===== src/rtl/purchase_credit_front_if.sv =====
// Signal bundle between the user/purchase-manager side and purchase_credit_front.
// The front end attaches through the slave modport, and the driving side attaches through the master modport.
interface purchase_credit_front_if;
   logic       coin_valid;
   logic [1:0] coin_type;
   logic       buy_req;
   logic [1:0] product_sel;
   logic       refund_req;
   logic       apple;
   logic       banana;
   logic       carrot;
   logic       date;
   logic       error;
   logic       buy;
   logic [1:0] product;
   logic [7:0] credit;
   logic       coin_reject;
   logic       refund_valid;
   logic [7:0] refund_amount;
   logic       vend_done;
   logic       vend_fail;

   modport master (
      output coin_valid, coin_type, buy_req, product_sel, refund_req,
             apple, banana, carrot, date, error,
      input  buy, product, credit, coin_reject, refund_valid, refund_amount,
             vend_done, vend_fail
   );

   modport slave (
      input  coin_valid, coin_type, buy_req, product_sel, refund_req,
             apple, banana, carrot, date, error,
      output buy, product, credit, coin_reject, refund_valid, refund_amount,
             vend_done, vend_fail
   );
endinterface


===== src/rtl/purchase_credit_front.sv =====
// Coin/credit front end of the purchase manager: accumulates credit, issues buy requests,
// checks the vend result lines and deducts the price, and handles refunds.
module purchase_credit_front #(
   parameter int COIN0_VAL    = 5,
   parameter int COIN1_VAL    = 10,
   parameter int COIN2_VAL    = 25,
   parameter int COIN3_VAL    = 50,
   parameter int PRICE_APPLE  = 75,
   parameter int PRICE_BANANA = 20,
   parameter int PRICE_CARROT = 30,
   parameter int PRICE_DATE   = 40,
   parameter int TIMEOUT      = 8
) (
   input logic                    clk,
   input logic                    reset,
   purchase_credit_front_if.slave bus
);

   localparam int CNT_W = $clog2(TIMEOUT + 1);

   typedef enum logic [1:0] {
      S_IDLE,
      S_WAIT,
      S_RELEASE
   } state_t;

   state_t     r_state;
   logic [CNT_W-1:0] r_timer;
   logic       r_buy;
   logic [1:0] r_product;
   logic [7:0] r_credit;
   logic       r_coin_reject;
   logic       r_refund_valid;
   logic [7:0] r_refund_amount;
   logic       r_vend_done;
   logic       r_vend_fail;

   logic [7:0] w_coin_val;
   logic [8:0] w_sum;
   logic       w_coin_fits;
   logic [7:0] w_price;
   logic [3:0] w_vend;
   logic       w_result;
   logic       w_good;

   // NOTE: every signal gets a default before the case so no latch is inferred.
   always_comb begin
      w_coin_val = 8'(COIN0_VAL);
      unique case (bus.coin_type)
         2'b00: w_coin_val = 8'(COIN0_VAL);
         2'b01: w_coin_val = 8'(COIN1_VAL);
         2'b10: w_coin_val = 8'(COIN2_VAL);
         2'b11: w_coin_val = 8'(COIN3_VAL);
      endcase
      w_price = 8'(PRICE_APPLE);
      unique case (r_product)
         2'b00: w_price = 8'(PRICE_APPLE);
         2'b01: w_price = 8'(PRICE_BANANA);
         2'b10: w_price = 8'(PRICE_CARROT);
         2'b11: w_price = 8'(PRICE_DATE);
      endcase
      // Sum is one bit wider so an overflowing coin is rejected rather than wrapped.
      w_sum       = {1'b0, r_credit} + {1'b0, w_coin_val};
      w_coin_fits = ~w_sum[8];
      w_vend      = {bus.date, bus.carrot, bus.banana, bus.apple};
      w_result    = (|w_vend) | bus.error;
      w_good      = !bus.error && (w_vend == (4'b0001 << r_product)) && (r_credit >= w_price);
   end

   // NOTE: sequential state uses non-blocking assignments only; reset is sampled on the clock edge.
   always_ff @(posedge clk) begin
      if (!reset) begin
         r_state         <= S_IDLE;
         r_timer         <= '0;
         r_buy           <= 1'b0;
         r_product       <= 2'b00;
         r_credit        <= 8'd0;
         r_coin_reject   <= 1'b0;
         r_refund_valid  <= 1'b0;
         r_refund_amount <= 8'd0;
         r_vend_done     <= 1'b0;
         r_vend_fail     <= 1'b0;
      end else begin
         r_coin_reject  <= 1'b0;
         r_refund_valid <= 1'b0;
         r_vend_done    <= 1'b0;
         r_vend_fail    <= 1'b0;

         unique case (r_state)
            S_IDLE: begin
               if (bus.refund_req) begin
                  r_refund_amount <= r_credit;
                  r_refund_valid  <= 1'b1;
                  r_credit        <= 8'd0;
                  r_coin_reject   <= bus.coin_valid;
               end else begin
                  if (bus.buy_req) begin
                     r_product <= bus.product_sel;
                     r_buy     <= 1'b1;
                     r_timer   <= '0;
                     r_state   <= S_WAIT;
                  end
                  if (bus.coin_valid) begin
                     if (w_coin_fits) r_credit <= w_sum[7:0];
                     else             r_coin_reject <= 1'b1;
                  end
               end
            end

            S_WAIT: begin
               r_coin_reject <= bus.coin_valid;
               if (w_result) begin
                  if (w_good) begin
                     r_credit    <= r_credit - w_price;
                     r_vend_done <= 1'b1;
                  end else begin
                     r_vend_fail <= 1'b1;
                  end
                  r_buy   <= 1'b0;
                  r_state <= S_RELEASE;
               end else if (r_timer == CNT_W'(TIMEOUT - 1)) begin
                  r_vend_fail <= 1'b1;
                  r_buy       <= 1'b0;
                  r_state     <= S_RELEASE;
               end else begin
                  r_timer <= r_timer + 1'b1;
               end
            end

            S_RELEASE: begin
               // Wait for the button to drop so a held buy_req cannot start a second purchase.
               if (bus.coin_valid) begin
                  if (w_coin_fits) r_credit <= w_sum[7:0];
                  else             r_coin_reject <= 1'b1;
               end
               if (!bus.buy_req) r_state <= S_IDLE;
            end

            default: r_state <= S_IDLE;
         endcase
      end
   end

   assign bus.buy           = r_buy;
   assign bus.product       = r_product;
   assign bus.credit        = r_credit;
   assign bus.coin_reject   = r_coin_reject;
   assign bus.refund_valid  = r_refund_valid;
   assign bus.refund_amount = r_refund_amount;
   assign bus.vend_done     = r_vend_done;
   assign bus.vend_fail     = r_vend_fail;

endmodule


===== src/flat_wrapper.sv =====
// flat-port wrapper written by rule: the top's interface ports become plain ports
module purchase_credit_front_flat 
#(
   parameter int COIN0_VAL    = 5,
   parameter int COIN1_VAL    = 10,
   parameter int COIN2_VAL    = 25,
   parameter int COIN3_VAL    = 50,
   parameter int PRICE_APPLE  = 75,
   parameter int PRICE_BANANA = 20,
   parameter int PRICE_CARROT = 30,
   parameter int PRICE_DATE   = 40,
   parameter int TIMEOUT      = 8
)
  (clk, reset, bus_coin_valid, bus_coin_type, bus_buy_req, bus_product_sel, bus_refund_req, bus_apple, bus_banana, bus_carrot, bus_date, bus_error, bus_buy, bus_product, bus_credit, bus_coin_reject, bus_refund_valid, bus_refund_amount, bus_vend_done, bus_vend_fail);
  purchase_credit_front_if bus_i ();
  input logic clk;
  input logic reset;
  input wire logic [$bits(bus_i.coin_valid)-1:0] bus_coin_valid;
  input wire logic [$bits(bus_i.coin_type)-1:0] bus_coin_type;
  input wire logic [$bits(bus_i.buy_req)-1:0] bus_buy_req;
  input wire logic [$bits(bus_i.product_sel)-1:0] bus_product_sel;
  input wire logic [$bits(bus_i.refund_req)-1:0] bus_refund_req;
  input wire logic [$bits(bus_i.apple)-1:0] bus_apple;
  input wire logic [$bits(bus_i.banana)-1:0] bus_banana;
  input wire logic [$bits(bus_i.carrot)-1:0] bus_carrot;
  input wire logic [$bits(bus_i.date)-1:0] bus_date;
  input wire logic [$bits(bus_i.error)-1:0] bus_error;
  output wire logic [$bits(bus_i.buy)-1:0] bus_buy;
  output wire logic [$bits(bus_i.product)-1:0] bus_product;
  output wire logic [$bits(bus_i.credit)-1:0] bus_credit;
  output wire logic [$bits(bus_i.coin_reject)-1:0] bus_coin_reject;
  output wire logic [$bits(bus_i.refund_valid)-1:0] bus_refund_valid;
  output wire logic [$bits(bus_i.refund_amount)-1:0] bus_refund_amount;
  output wire logic [$bits(bus_i.vend_done)-1:0] bus_vend_done;
  output wire logic [$bits(bus_i.vend_fail)-1:0] bus_vend_fail;
  assign bus_i.coin_valid = bus_coin_valid;
  assign bus_i.coin_type = bus_coin_type;
  assign bus_i.buy_req = bus_buy_req;
  assign bus_i.product_sel = bus_product_sel;
  assign bus_i.refund_req = bus_refund_req;
  assign bus_i.apple = bus_apple;
  assign bus_i.banana = bus_banana;
  assign bus_i.carrot = bus_carrot;
  assign bus_i.date = bus_date;
  assign bus_i.error = bus_error;
  assign bus_buy = bus_i.buy;
  assign bus_product = bus_i.product;
  assign bus_credit = bus_i.credit;
  assign bus_coin_reject = bus_i.coin_reject;
  assign bus_refund_valid = bus_i.refund_valid;
  assign bus_refund_amount = bus_i.refund_amount;
  assign bus_vend_done = bus_i.vend_done;
  assign bus_vend_fail = bus_i.vend_fail;
  purchase_credit_front #(.COIN0_VAL(COIN0_VAL), .COIN1_VAL(COIN1_VAL), .COIN2_VAL(COIN2_VAL), .COIN3_VAL(COIN3_VAL), .PRICE_APPLE(PRICE_APPLE), .PRICE_BANANA(PRICE_BANANA), .PRICE_CARROT(PRICE_CARROT), .PRICE_DATE(PRICE_DATE), .TIMEOUT(TIMEOUT)) u_core (.clk(clk), .reset(reset), .bus(bus_i));
endmodule

===== config.mk =====
export PLATFORM = ihp-sg13g2
export DESIGN_NAME = purchase_credit_front_flat
export DESIGN_NICKNAME = d
export VERILOG_FILES = /design/src/rtl/purchase_credit_front_if.sv /design/src/rtl/purchase_credit_front.sv /design/src/flat_wrapper.sv
export SDC_FILE = /design/constraint.sdc
export NUM_CORES = 1
export LEC_CHECK = 0
export ABC_CLOCK_PERIOD_IN_PS = 2200
export CAP_MARGIN = 20
export CORE_MARGIN = 30
export CORE_UTILIZATION = 70
export CTS_BUF_LIST = sg13g2_buf_8
export DETAILED_ROUTE_END_ITERATION = 8
export DONT_BUFFER_PORTS = 1
export PLACE_DENSITY = 0.95
export SYNTH_ARGS = -nofsm -noshare
export SYNTH_HDL_FRONTEND = slang
export SYNTH_SLANG_ARGS = --single-unit

===== constraint.sdc =====
create_clock -name clk -period 2.2 [get_ports clk]
set_input_delay 0.44 -clock clk [delete_from_list [all_inputs] [get_ports clk]]
set_output_delay 0.44 -clock clk [all_outputs]
set_load 0.01 [all_outputs]

==> metrics.log, run 1 <==
INFO  metric globalplace.congestion = around 0.51
INFO  metric worst_path_dominant_cell_family = simple AND/OR/NAND/NOR gates
INFO  metric drt_pre_antenna_iters = 4
INFO  metric switchingPower = 305 uW
INFO  metric worst_skew_pair.late_latency = around 0.17 ns
INFO  metric critPathLaunchType = register
INFO  metric core_area = ~5800 um2
INFO  metric final-hold-violation-count = 0
INFO  metric cts.root.buffer_cell = buf_8
INFO  metric top_level_ports = 37
INFO  metric synth.distinct_cells = 31
INFO  metric rsz0062_at_grt = no
INFO  metric floorplan.tapcells = 0
INFO  metric drv_fanout = 0
INFO  metric crit_type = register to register
INFO  metric power.leakage = slightly above 100 nW
INFO  metric post_synth_mux_area_share = 0.00866
INFO  metric timing.critical_path.slowest_stage_cell = nand4_1
INFO  metric routed_wire_length_per_instance = around 25 um
INFO  metric layout_min_cycle_time = approximately 1.8 ns
INFO  metric run_status = complete, no violations
INFO  metric track_usage = 0.0680
INFO  metric r2r-start = u_core.bus.product[0]
INFO  metric worstPathArrival = approximately 1.8 ns
INFO  metric die_x = between 100 and 150 um
INFO  metric antenna_fix_cells = 0
INFO  metric cp_common_cell = buf_1
INFO  metric internal_power_contribution = between 1 and 1.5 mW
INFO  metric post_cts_resized = 0
INFO  metric maximum_clock_path_buffer_count = 2
INFO  metric peakVddDrop = around 0.0032 V
INFO  metric final_design_area_no_fill = 4570 um2
INFO  metric detail_route.drc_violations = 0
INFO  metric yosys_register_bits = 29
INFO  metric slew-limit-headroom = 0.835
INFO  metric clkSinkCount = 29
INFO  metric start_util = 0.722
INFO  metric drt_iter0_drc = 211
INFO  metric comb_power_share = 0.145
INFO  metric netlist_instances = roughly 320
INFO  metric clock_tree.htree_level_count = 3
INFO  metric cp_cell_sequence = buf_1, buf_1, nor2b_1, nand3_1, a21o_1, nand4_1, a21oi_2, buf_1, nor3_1, nor4_2
INFO  metric post-cts-setup-buffer-count = 0
INFO  metric swShare = 0.214
INFO  metric pin_count_of_the_biggest_net_entering_global_routing = 15
INFO  metric vias = around 2.4k
INFO  metric die-area = ~19000 um2
INFO  metric critical-path-max-stage-delay = around 0.26 ns
INFO  metric whs_endpoint = u_core.r_timer[3]
INFO  metric clockPowerShare = 0.323
INFO  metric antenna_found_initial = 0
INFO  metric synthXorXnorAreaFrac = 0.0381
INFO  metric share_of_post_route_cells_with_drive_strength_above_1 = 0.0412
INFO  metric powerDensity = 312 nW/um2
INFO  metric end_kind = register
INFO  metric critical_path.max_fanout = 8
INFO  metric floorplan.rows = 20
INFO  metric critical_path_buf_inv_count = 3
INFO  metric synth_compound_gate_area_share = 0.228
INFO  metric vias_per_cell = roughly 6.6
INFO  metric hp-start = u_core.r_timer[3]
INFO  metric finalClockSkew = slightly below 0.004 ns
INFO  metric port_buffers = 0
INFO  metric fmax = between 0.5 and 0.6 GHz
INFO  metric timing_worst_slew_pin_value = roughly 0.41 ns
INFO  metric floorplan.die.height = 137 um
INFO  metric holdPathStages = 2
INFO  metric worstReg2RegEnd = u_core.bus.credit[4]
INFO  metric synth-simple-area-share = 0.305
INFO  metric area_delta_synth_final = 9.13%
INFO  metric remaining_overflow_grt = 0
INFO  metric layout.nets = ~380
INFO  metric routed_wirelength = 9270 um
INFO  metric postSynthAreaPerCell = roughly 13 um2
INFO  metric cts_hold_repair.buffers = 0
INFO  metric number_of_nets_still_failing_antenna_checks_after_routing = 0
INFO  metric grt_pass1_wl = 14800 um
INFO  metric synth_sequential_area_ratio = 0.339
INFO  metric share_seq_of_total_power = 0.532
INFO  metric reg2reg_depth = 10
INFO  metric synthesis.yosys.warnings = 1
INFO  metric ff2ff_setup_slack = just under 0.4 ns
INFO  metric largest_family_of_logic_cells_by_synthesized_area = simple AND/OR/NAND/NOR gates
INFO  metric worstPathRequired = between 2 and 2.5 ns
INFO  metric hpwl = 7150 um
INFO  metric numCtsBuffers = 9
INFO  metric clk_pin_slew_worst_paths = ~0.030 ns
INFO  metric setup_tns = 0 ns
INFO  metric maxcap_viol_count = 0
INFO  metric report.final.setup_viol = 0
INFO  metric timing.hold.worst.class = register to register
INFO  metric tritoncts = done
INFO  metric grt_pass1_vias = between 2k and 2.5k
INFO  metric syn_area = roughly 4200 um2
INFO  metric placedInstanceArea = ~4300 um2
INFO  metric finalCritPeriodShare = 0.820
INFO  metric timing.final.max_slew_violations = 0
INFO  metric synth_top_flop_cell = dfrbpq_1
[Yosys cell counts (6+ instances only)]
cell type / number / area (um2)
a21oi_1: 44 / 399
nand2_1: 31 / 225
dfrbpq_1: 29 / 1420
o21ai_1: 29 / 263
nor2_1: 23 / 167
inv_1: 22 / 120
nand2b_1: 18 / 163
nor3_1: 15 / 136
and2_1: 12 / 109
nand3_1: 12 / 109
xnor2_1: 11 / 160
a21o_1: 9 / 114
nand3b_1: 9 / 114
a221oi_1: 8 / 116
buf_1: 7 / 50.8
nor2b_1: 6 / 54.4
[worst min-delay path: cells and delay by family (launching register included)]
family	cells	cell delay [ns]
simple gates	1	0.04
buf+inv	1	0.03
flops	1	0.18
[cells in the final DEF (no fill, tap or decap)]
master,n
nand2b_1,18
mux2_1,2
nor3_1,15
or3_1,2
nor4_1,1
nand4_1,3
and2_1,12
and3_1,1
a22oi_1,3
o21ai_1,29
and4_1,1
nand3b_1,9
nand3_1,12
tiehi,29
nor2_1,23
buf_8,9
dfrbpq_1,29
nor4_2,3
or2_1,3
buf_1,23
and2_2,1
nand2_1,31
nor2b_1,6
a21o_1,9
xnor2_1,11
a21oi_1,44
inv_1,25
a21oi_2,2
a221oi_1,8
[logic make-up (layout without fill, tap and decap cells)]
kind of cell              count (synthesis)  count (layout)
muxes                                     2               2
DFF                                      29              29
AOI/OAI and AO/OA                        95              95
buffers and inverters                    40              57
and+or+nand+nor                         141             141
xor gates and xnor gates                 11              11
other                                     1              29
[how the worst max path moves through the flow]
stage | start | end | slack (ns) | depth (start not counted)
floorplan | bus_coin_type[0] | u_core.bus.credit[1] | 0.76 | 9
global placement | u_core.bus.product[0] | u_core.bus.credit[2] | 0.55 | 10
detailed placement | u_core.bus.product[0] | u_core.bus.credit[4] | 0.46 | 10
CTS | u_core.bus.product[0] | u_core.bus.credit[4] | 0.42 | 10
global route | u_core.bus.product[0] | u_core.bus.credit[4] | 0.29 | 10
finish | u_core.bus.product[0] | u_core.bus.credit[4] | 0.40 | 10
[layer usage]
layer   wire [um]  vias up  share of wire  global-route usage
Metal1          -     1189              -                   -
Metal2       4750     1091           0.51               0.185
Metal3       3800      133           0.41              0.0954
Metal4        711        2          0.077             0.00188
Metal5          0        -              0                   0
[per-stage QoR]
| stage | instances | setup WS (ns) | util | power [mW] | hold slack (ns) |
|---|---|---|---|---|---|
| after CTS | 364 | 0.421 | 0.788 | 1.43 | 0.278 |
| after global routing | 364 | 0.287 | 0.788 | 1.48 | 0.309 |
| final | 364 | 0.395 | 0.788 | 1.43 | 0.281 |
| after global placement | 352 | 0.548 | 0.748 | 0.959 | 0.268 |
| after detailed placement | 352 | 0.460 | 0.748 | 0.967 | 0.271 |
| after floorplan | 347 | 0.762 | - | 0.932 | 0.255 |
[sequential cells by signal (all words and copies together) (netlist names)]
register                  flops
u_core.r_timer                4
u_core.bus.coin_reject        1
u_core.bus.vend_fail          1
u_core.bus.vend_done          1
u_core.bus.credit             8
u_core.bus.product            2
u_core.bus.refund_amount      8
u_core.bus.buy                1
u_core.bus.refund_valid       1
u_core.r_state                2
[power by group through the flow]
| stage | logic, mW | clock network [mW] | registers, mW |
|---|---|---|---|
| after floorplan | 0.170 | 0 | 0.761 |
| after global placement | 0.194 | 0 | 0.765 |
| after detailed placement | 0.201 | 0 | 0.766 |
| after CTS | 0.204 | 0.466 | 0.761 |
| after global routing | 0.229 | 0.489 | 0.763 |
| final | 0.208 | 0.461 | 0.760 |
[final cells by class]
type                            count  area, um2
Timing Repair Buffer               23        167
Multi-Input combinational cell    249       2430
Inverter                           22        120
Fill cell                         253       1230
Clock inverter                      3       16.3
Tie cell                           29        210
Clock buffer                        9        212
Sequential cell                    29       1420
Note: power is estimated with default switching activity, not from simulation.
==> inputs of run 2 (changes only) <==
--- a/config.mk
+++ b/config.mk
@@ -5,14 +5,14 @@
 export SDC_FILE = /design/constraint.sdc
 export NUM_CORES = 1
 export LEC_CHECK = 0
-export ABC_CLOCK_PERIOD_IN_PS = 2200
+export ABC_CLOCK_PERIOD_IN_PS = 1500
 export CAP_MARGIN = 20
 export CORE_MARGIN = 30
-export CORE_UTILIZATION = 70
+export CORE_UTILIZATION = 59
 export CTS_BUF_LIST = sg13g2_buf_8
 export DETAILED_ROUTE_END_ITERATION = 8
 export DONT_BUFFER_PORTS = 1
-export PLACE_DENSITY = 0.95
+export PLACE_DENSITY = 0.88
 export SYNTH_ARGS = -nofsm -noshare
 export SYNTH_HDL_FRONTEND = slang
 export SYNTH_SLANG_ARGS = --single-unit
==> constraint.sdc (replaced) <==
create_clock -name clk -period 1.5 [get_ports clk]
set_input_delay 0.3 -clock clk [delete_from_list [all_inputs] [get_ports clk]]
set_output_delay 0.3 -clock clk [all_outputs]
set_load 0.01 [all_outputs]
==> metrics.log, run 2 (synthesis gave the netlist of run 1 again) <==
INFO  metric internal_power_contribution = 1.67 mW (+49%)
INFO  metric pin_count_of_the_biggest_net_entering_global_routing = 15 (unchanged)
INFO  metric grt_pass1_wl = 14900 um (+0.34%)
INFO  metric critical_path.max_fanout = 4 (-4)
INFO  metric detail_route.drc_violations = 0 (unchanged)
INFO  metric grt.metal2_usage = 0.170 (-0.0149)
INFO  metric worst_skew_pair.late_latency = 0.17 ns (about the same)
INFO  metric remaining_overflow_grt = 0 (unchanged)
INFO  metric share_seq_of_total_power = 0.527 (-0.005)
INFO  metric sequential_cell_area = 1430 um2 (+0.38%)
INFO  metric critPathLaunchType = register
INFO  metric powerDensity = 440 nW/um2 (+41%)
INFO  metric port_buffers = 0 (unchanged)
INFO  metric die-area = 20800 um2 (+10%)
INFO  metric r2r-start = u_core.bus.credit[3]
INFO  metric final_design_area_no_fill = 4820 um2 (+5.4%)
INFO  metric top_level_ports = 37 (unchanged)
INFO  metric reg2reg_depth = 10 (unchanged)
INFO  metric end_kind = register
INFO  metric antenna_fix_cells = 0 (unchanged)
INFO  metric core_area = 6990 um2 (+20%)
INFO  metric report.final.setup_viol = 0 (unchanged)
INFO  metric clk_pin_slew_worst_paths = 0.03 ns (about the same)
INFO  metric run_status = complete, no violations
INFO  metric die_x = 144 um (+5.0%)
INFO  metric comb_power_share = 0.157 (+0.012)
INFO  metric globalplace.congestion = 0.523 (+2.2%)
INFO  metric clkSinkCount = 29 (unchanged)
INFO  metric maxcap_viol_count = 0 (unchanged)
INFO  metric clockPowerShare = 0.315 (-0.008)
INFO  metric most-common-layout-cells = 44 x a21oi_1, 42 x buf_1, 31 x nand2_1
INFO  metric maximum_clock_path_buffer_count = 2 (unchanged)
INFO  metric vias = 2411 (-0.17%)
INFO  metric placedInstanceArea = 4520 um2 (+4.1%)
INFO  metric drt_iter0_drc = 196 (-7.1%)
INFO  metric drt_pre_antenna_iters = 4 (unchanged)
INFO  metric placedCellCount = 373 (+6.0%)
INFO  metric finalClockSkew = 0.00235 ns (-0.00156 ns)
INFO  metric finalCritPeriodShare = 0.960 (+0.139)
INFO  metric floorplan.die.height = 144 um (+5.0%)
INFO  metric layer_with_the_highest_usage_after_global_routing = Metal2
INFO  metric grt_pass1_vias = 2301 (-1.9%)
INFO  metric timing.hold.worst.class = input port to register
INFO  metric finalNonFillerCells = 391 (+7.4%)
INFO  metric clock_tree.htree_level_count = 3 (unchanged)
INFO  metric multi_input_comb_area = 2440 um2 (+0.45%)
INFO  metric numCtsBuffers = 9 (unchanged)
INFO  metric share_of_post_route_cells_with_drive_strength_above_1 = 0.0716 (+0.0304)
INFO  metric design_power_total = 2.12 mW (+48%)
INFO  metric use_metal4 = 0 (-0.00188)
INFO  metric hpwl = 7680 um (+7.3%)
INFO  metric switchingPower = 448 uW (+47%)
INFO  metric hp-start = reset
INFO  metric floorplan.tapcells = 0 (unchanged)
INFO  metric drv_fanout = 0 (unchanged)
INFO  metric cts.root.buffer_cell = buf_8
INFO  metric final-hold-violation-count = 0 (unchanged)
INFO  metric fillers = 372 (+47%)
INFO  metric timing_worst_slew_pin_value = 0.299 ns (-0.115 ns)
INFO  metric start_util = 0.600 (-0.122)
INFO  metric timing.final.max_slew_violations = 0 (unchanged)
INFO  metric antenna_found_initial = 0 (unchanged)
INFO  metric final_common_cell = a21oi_1
INFO  metric routed_wirelength = 9560 um (+3.1%)
INFO  metric worstPathRequired = 1.55 ns (-0.68 ns)
INFO  metric area_delta_synth_final = 15.0%
INFO  metric number_of_nets_still_failing_antenna_checks_after_routing = 0 (unchanged)
INFO  metric holdPathStages = 1 (-1)
INFO  metric crit_type = register to register
INFO  metric metal3_demand_to_capacity_share_in_global_routing = 0.0868 (-0.00852)
INFO  metric vias_per_cell = 6.17 (-7.1%)
INFO  metric fmax = 0.695 GHz (+25%)
INFO  metric power.leakage = 155 nW (+53%)
INFO  metric peakVddDrop = 0.00471 V (+48%)
INFO  metric worstReg2RegEnd = u_core.bus.credit[6]
INFO  metric tritoncts = done
INFO  metric ff2ff_setup_slack = 0.06 ns (-0.33 ns)
INFO  metric rsz0062_at_grt = no
INFO  metric layout.nets = 404 (+7.2%)
INFO  metric floorplan.rows = 22 (+10%)
INFO  metric swShare = 0.211 (-0.00234)
INFO  metric whs_endpoint = u_core.bus.credit[1]
INFO  metric track_usage = 0.0619 (-0.00612)
INFO  metric routed_wire_length_per_instance = 24.4 um (-4.0%)
INFO  metric slew-limit-headroom = 0.881 (+0.0460)
INFO  metric worstPathArrival = 1.49 ns (-0.34 ns)
INFO  metric layout_min_cycle_time = 1.44 ns (-0.365 ns)
## run 2: changes by cell type in the layout (fill, tap and decap cells not counted)
cell,change
buf_1,+19
buf_2,+6
buf_4,+1
buf_8,+1
dfrbpq_1,-3
dfrbpq_2,+3
nor2_1,-1
nor2_2,+1
nor3_1,-1
nor3_2,+1
## run 2: critical path, stage by stage, from the launching register on
cell,delay (ns)
dfrbpq_1,0.22
buf_2,0.11
nor2b_1,0.12
nand3_1,0.10
a21o_1,0.15
nand4_1,0.05
buf_2,0.09
buf_1,0.10
nand3_1,0.12
mux2_1,0.15
a21o_1,0.10
## run 2: how the worst max path moves through the flow
stage                                startpoint                endpoint  depth (start not counted)
after floorplan           u_core.bus.product[0]    u_core.bus.credit[1]                          8
after global placement         bus_coin_type[0]    u_core.bus.credit[4]                          7
after detailed placement       bus_coin_type[0]    u_core.bus.credit[4]                          7
after CTS                 u_core.bus.product[0]    u_core.bus.credit[3]                          9
after global routing       u_core.bus.credit[1]  u_core.bus.coin_reject                          8
final                      u_core.bus.credit[3]    u_core.bus.credit[6]                         10
## run 2: cell type report
cell class,count,area share
multi-input cells,249,0.506
flip-flops and latches,29,0.296
repair buffers,50,0.0824
clock buffers,9,0.0440
tie cells,29,0.0437
inverters,22,0.0248
clock inverters,3,0.00339
## run 2: power groups by stage
stage / clock (mW) / sequential [mW] / combinational, mW
after detailed placement: 0 / 1.13 / 0.320
final: 0.669 / 1.12 / 0.333
after floorplan: 0 / 1.12 / 0.250
after global placement: 0 / 1.12 / 0.313
after global routing: 0.710 / 1.12 / 0.366
after CTS: 0.679 / 1.12 / 0.325
## run 2: repair_timing
| action | 4_1_cts | 5_1_grt |
|---|---|---|
| setup endpoints to repair | 3 | 9 |
| pin swaps | 3 | 1 |
| gates resized for setup | 0 | 7 |
| cloned | 0 | 0 |
| hold buffers | 0 | 0 |
| setup buffers | 5 | 1 |
## run 2: metrics by stage
stage | hold WS (ns) | util | setup TNS (ns) | setup slack (ns)
after floorplan | 0.255 | - | 0 | 0.197
after global placement | 0.269 | 0.648 | 0 | 0.0223
final | 0.223 | 0.690 | 0 | 0.0603
after CTS | 0.219 | 0.686 | 0 | 0.0518
after detailed placement | 0.270 | 0.648 | -0.0679 | -0.0679
after global routing | 0.216 | 0.690 | 0 | 0.00247
## run 2: routing by layer
metal   part of all wire  routed length [um]
Metal5                 0                   0
Metal4             0.051                 490
Metal3              0.41                3890
Metal2              0.54                5180
==> inputs of run 3 (changes only) <==
--- a/config.mk
+++ b/config.mk
@@ -5,14 +5,14 @@
 export SDC_FILE = /design/constraint.sdc
 export NUM_CORES = 1
 export LEC_CHECK = 0
-export ABC_CLOCK_PERIOD_IN_PS = 1500
+export ABC_CLOCK_PERIOD_IN_PS = 1700
 export CAP_MARGIN = 20
 export CORE_MARGIN = 30
-export CORE_UTILIZATION = 59
+export CORE_UTILIZATION = 70
 export CTS_BUF_LIST = sg13g2_buf_8
 export DETAILED_ROUTE_END_ITERATION = 8
 export DONT_BUFFER_PORTS = 1
-export PLACE_DENSITY = 0.88
+export PLACE_DENSITY = 0.95
 export SYNTH_ARGS = -nofsm -noshare
 export SYNTH_HDL_FRONTEND = slang
 export SYNTH_SLANG_ARGS = --single-unit
==> constraint.sdc (replaced) <==
create_clock -name clk -period 1.7 [get_ports clk]
set_input_delay 0.34 -clock clk [delete_from_list [all_inputs] [get_ports clk]]
set_output_delay 0.34 -clock clk [all_outputs]
set_load 0.01 [all_outputs]
==> metrics.log, run 3 (synthesis gave the netlist of run 1 again) <==
INFO  metric run_status = complete, no violations
INFO  metric setup_tns = 0 ns (unchanged)
INFO  metric powerDensity = 397 nW/um2 (-9.8%)
INFO  metric layout.nets = 391 (-3.2%)
INFO  metric power.leakage = 98.8 nW (-36%)
INFO  metric timing.hold.worst.class = input port to register
INFO  metric core_area = 5810 um2 (-17%)
INFO  metric finalCritPeriodShare = 0.966 (+0.00576)
INFO  metric area_delta_synth_final = 12.1%
INFO  metric worstPathRequired = 1.74 ns (+0.19 ns)
INFO  metric most-common-layout-cells = 44 x a21oi_1, 36 x buf_1, 31 x nand2_1
INFO  metric ff2ff_setup_slack = 0.06 ns (about the same)
INFO  metric clk_pin_slew_worst_paths = 0.02 ns (about the same)
INFO  metric vias_per_cell = 6.90 (+12%)
INFO  metric floorplan.rows = 20 (-9.1%)
INFO  metric pin_count_of_the_biggest_net_entering_global_routing = 15 (unchanged)
INFO  metric remaining_overflow_grt = 0 (unchanged)
INFO  metric hpwl = 7520 um (-2.1%)
INFO  metric finalClockSkew = 0.00268 ns (+0.000326 ns)
INFO  metric top_level_ports = 37 (unchanged)
INFO  metric floorplan.die.height = 137 um (-4.8%)
INFO  metric clkSinkCount = 29 (unchanged)
INFO  metric postLayoutCoreUtil = 0.809 (+0.119)
INFO  metric fillers = 228 (-39%)
INFO  metric track_usage = 0.0718 (+0.00989)
INFO  metric grt_pass1_vias = 2322 (+0.91%)
INFO  metric report.final.setup_viol = 0 (unchanged)
INFO  metric finalNonFillerCells = 378 (-3.3%)
INFO  metric hp-start = reset
INFO  metric worstPathArrival = 1.69 ns (+0.20 ns)
INFO  metric timing_worst_slew_pin_value = 0.326 ns (+0.0269 ns)
INFO  metric grt_pass1_wl = 15600 um (+4.7%)
INFO  metric critPathLaunch = u_core.bus.credit[4]
INFO  metric port_buffers = 0 (unchanged)
INFO  metric globalplace.congestion = 0.510 (-2.4%)
INFO  metric r2r-start = u_core.bus.credit[4]
INFO  metric drv_fanout = 0 (unchanged)
INFO  metric preCtsSetupSlack = 0.188 ns (+0.256 ns)
INFO  metric placedCellCount = 365 (-2.1%)
INFO  metric critical_path.max_fanout = 8 (+4)
INFO  metric drt_iter0_drc = 279 (+42%)
INFO  metric routed_wirelength = 10100 um (+5.4%)
INFO  metric multi_input_comb_area = 2430 um2 (-0.15%)
INFO  metric maximum_clock_path_buffer_count = 2 (unchanged)
INFO  metric clock_tree.htree_level_count = 3 (unchanged)
INFO  metric placedInstanceArea = 4460 um2 (-1.5%)
INFO  metric fmax = 0.609 GHz (-12%)
INFO  metric final-hold-violation-count = 0 (unchanged)
INFO  metric cts.root.buffer_cell = buf_8
INFO  metric layout_min_cycle_time = 1.64 ns (+0.202 ns)
INFO  metric peakVddDrop = 0.00188 V (-60%)
INFO  metric start_util = 0.722 (+0.122)
INFO  metric timing.final.max_slew_violations = 0 (unchanged)
INFO  metric floorplan.tapcells = 0 (unchanged)
INFO  metric die_x = 137 um (-4.8%)
INFO  metric critPathLaunchType = register
INFO  metric drt_pre_antenna_iters = 4 (unchanged)
INFO  metric worst_skew_pair.late_latency = 0.17 ns (about the same)
INFO  metric vias = 2608 (+8.2%)
INFO  metric end_kind = register
INFO  metric die-area = 18900 um2 (-9.3%)
INFO  metric finalWorstSetupSlack = 0.0586 ns (-0.00176 ns)
INFO  metric crit_type = register to register
INFO  metric detail_route.drc_violations = 0 (unchanged)
INFO  metric rsz0062_at_grt = no
INFO  metric antenna_found_initial = 0 (unchanged)
INFO  metric share_of_post_route_cells_with_drive_strength_above_1 = 0.0450 (-0.0266)
INFO  metric final_common_cell = a21oi_1
INFO  metric tritoncts = done
INFO  metric slew-limit-headroom = 0.870 (-0.0107)
INFO  metric reg2reg_depth = 7 (-3)
INFO  metric antenna_fix_cells = 0 (unchanged)
INFO  metric routed_wire_length_per_instance = 26.7 um (+9.1%)
INFO  metric holdPathStages = 1 (unchanged)
INFO  metric maxcap_viol_count = 0 (unchanged)
INFO  metric numCtsBuffers = 9 (unchanged)
INFO  metric sequential_cell_area = 1420 um2 (-0.38%)
INFO  metric number_of_nets_still_failing_antenna_checks_after_routing = 0 (unchanged)
INFO  metric final_design_area_no_fill = 4700 um2 (-2.5%)
[run 3: cell types whose count changed in the layout (fill, tap and decap cells not counted), sizes merged]
| cell | before | now |
|---|---|---|
| buf | 59 | 46 |
[run 3: power breakdown]
group,total [mW],switching [mW],internal [mW]
Combinational,0.288,0.175,0.113
Clock,0.589,0.197,0.392
Sequential,0.989,0.0289,0.960
Total,1.87,0.401,1.47
[run 3: area by class of cell]
type	instances	area share
multi-input combinational	249	0.518
sequential	29	0.302
timing repair buffer	37	0.0606
clock buffer	9	0.0452
tie	29	0.0448
inverter	22	0.0255
clock inverter	3	0.00347
[run 3: what timing repair did]
action	4_1_cts	5_1_grt
setup buffers	0	1
hold buffers	0	0
setup endpoints to repair	0	2
gates resized for setup	0	1
[run 3: per-layer routing]
layer   share of wire  global-route usage  vias up  routed length (um)
Metal5         0.0074                   0        -                  75
Metal4           0.12             0.00800       14                1220
Metal3           0.38              0.0954      241                3850
Metal2           0.49               0.196     1135                4940
Metal1              -                   -     1218                   -
[run 3: per-stage QoR]
stage / hold slack (ns) / power (mW)
after global routing: 0.254 / 1.93
after CTS: 0.255 / 1.86
after floorplan: 0.255 / 1.21
after detailed placement: 0.277 / 1.27
final: 0.262 / 1.87
after global placement: 0.266 / 1.26
[run 3: critical path, cell delays in order (launching register included)]
cell and delay (ns):
dfrbpq_1 0.26, inv_1 0.23, a221oi_1 0.17, or3_1 0.18, o21ai_1 0.28, a22oi_1 0.12, o21ai_1 0.14, and3_1 0.15
[run 3: worst paths after layout]
kind	to
setup / recovery	u_core.bus.credit[1]
hold reg to reg	u_core.r_timer[3]
setup reg to reg	u_core.bus.credit[1]
hold / removal	u_core.bus.refund_valid
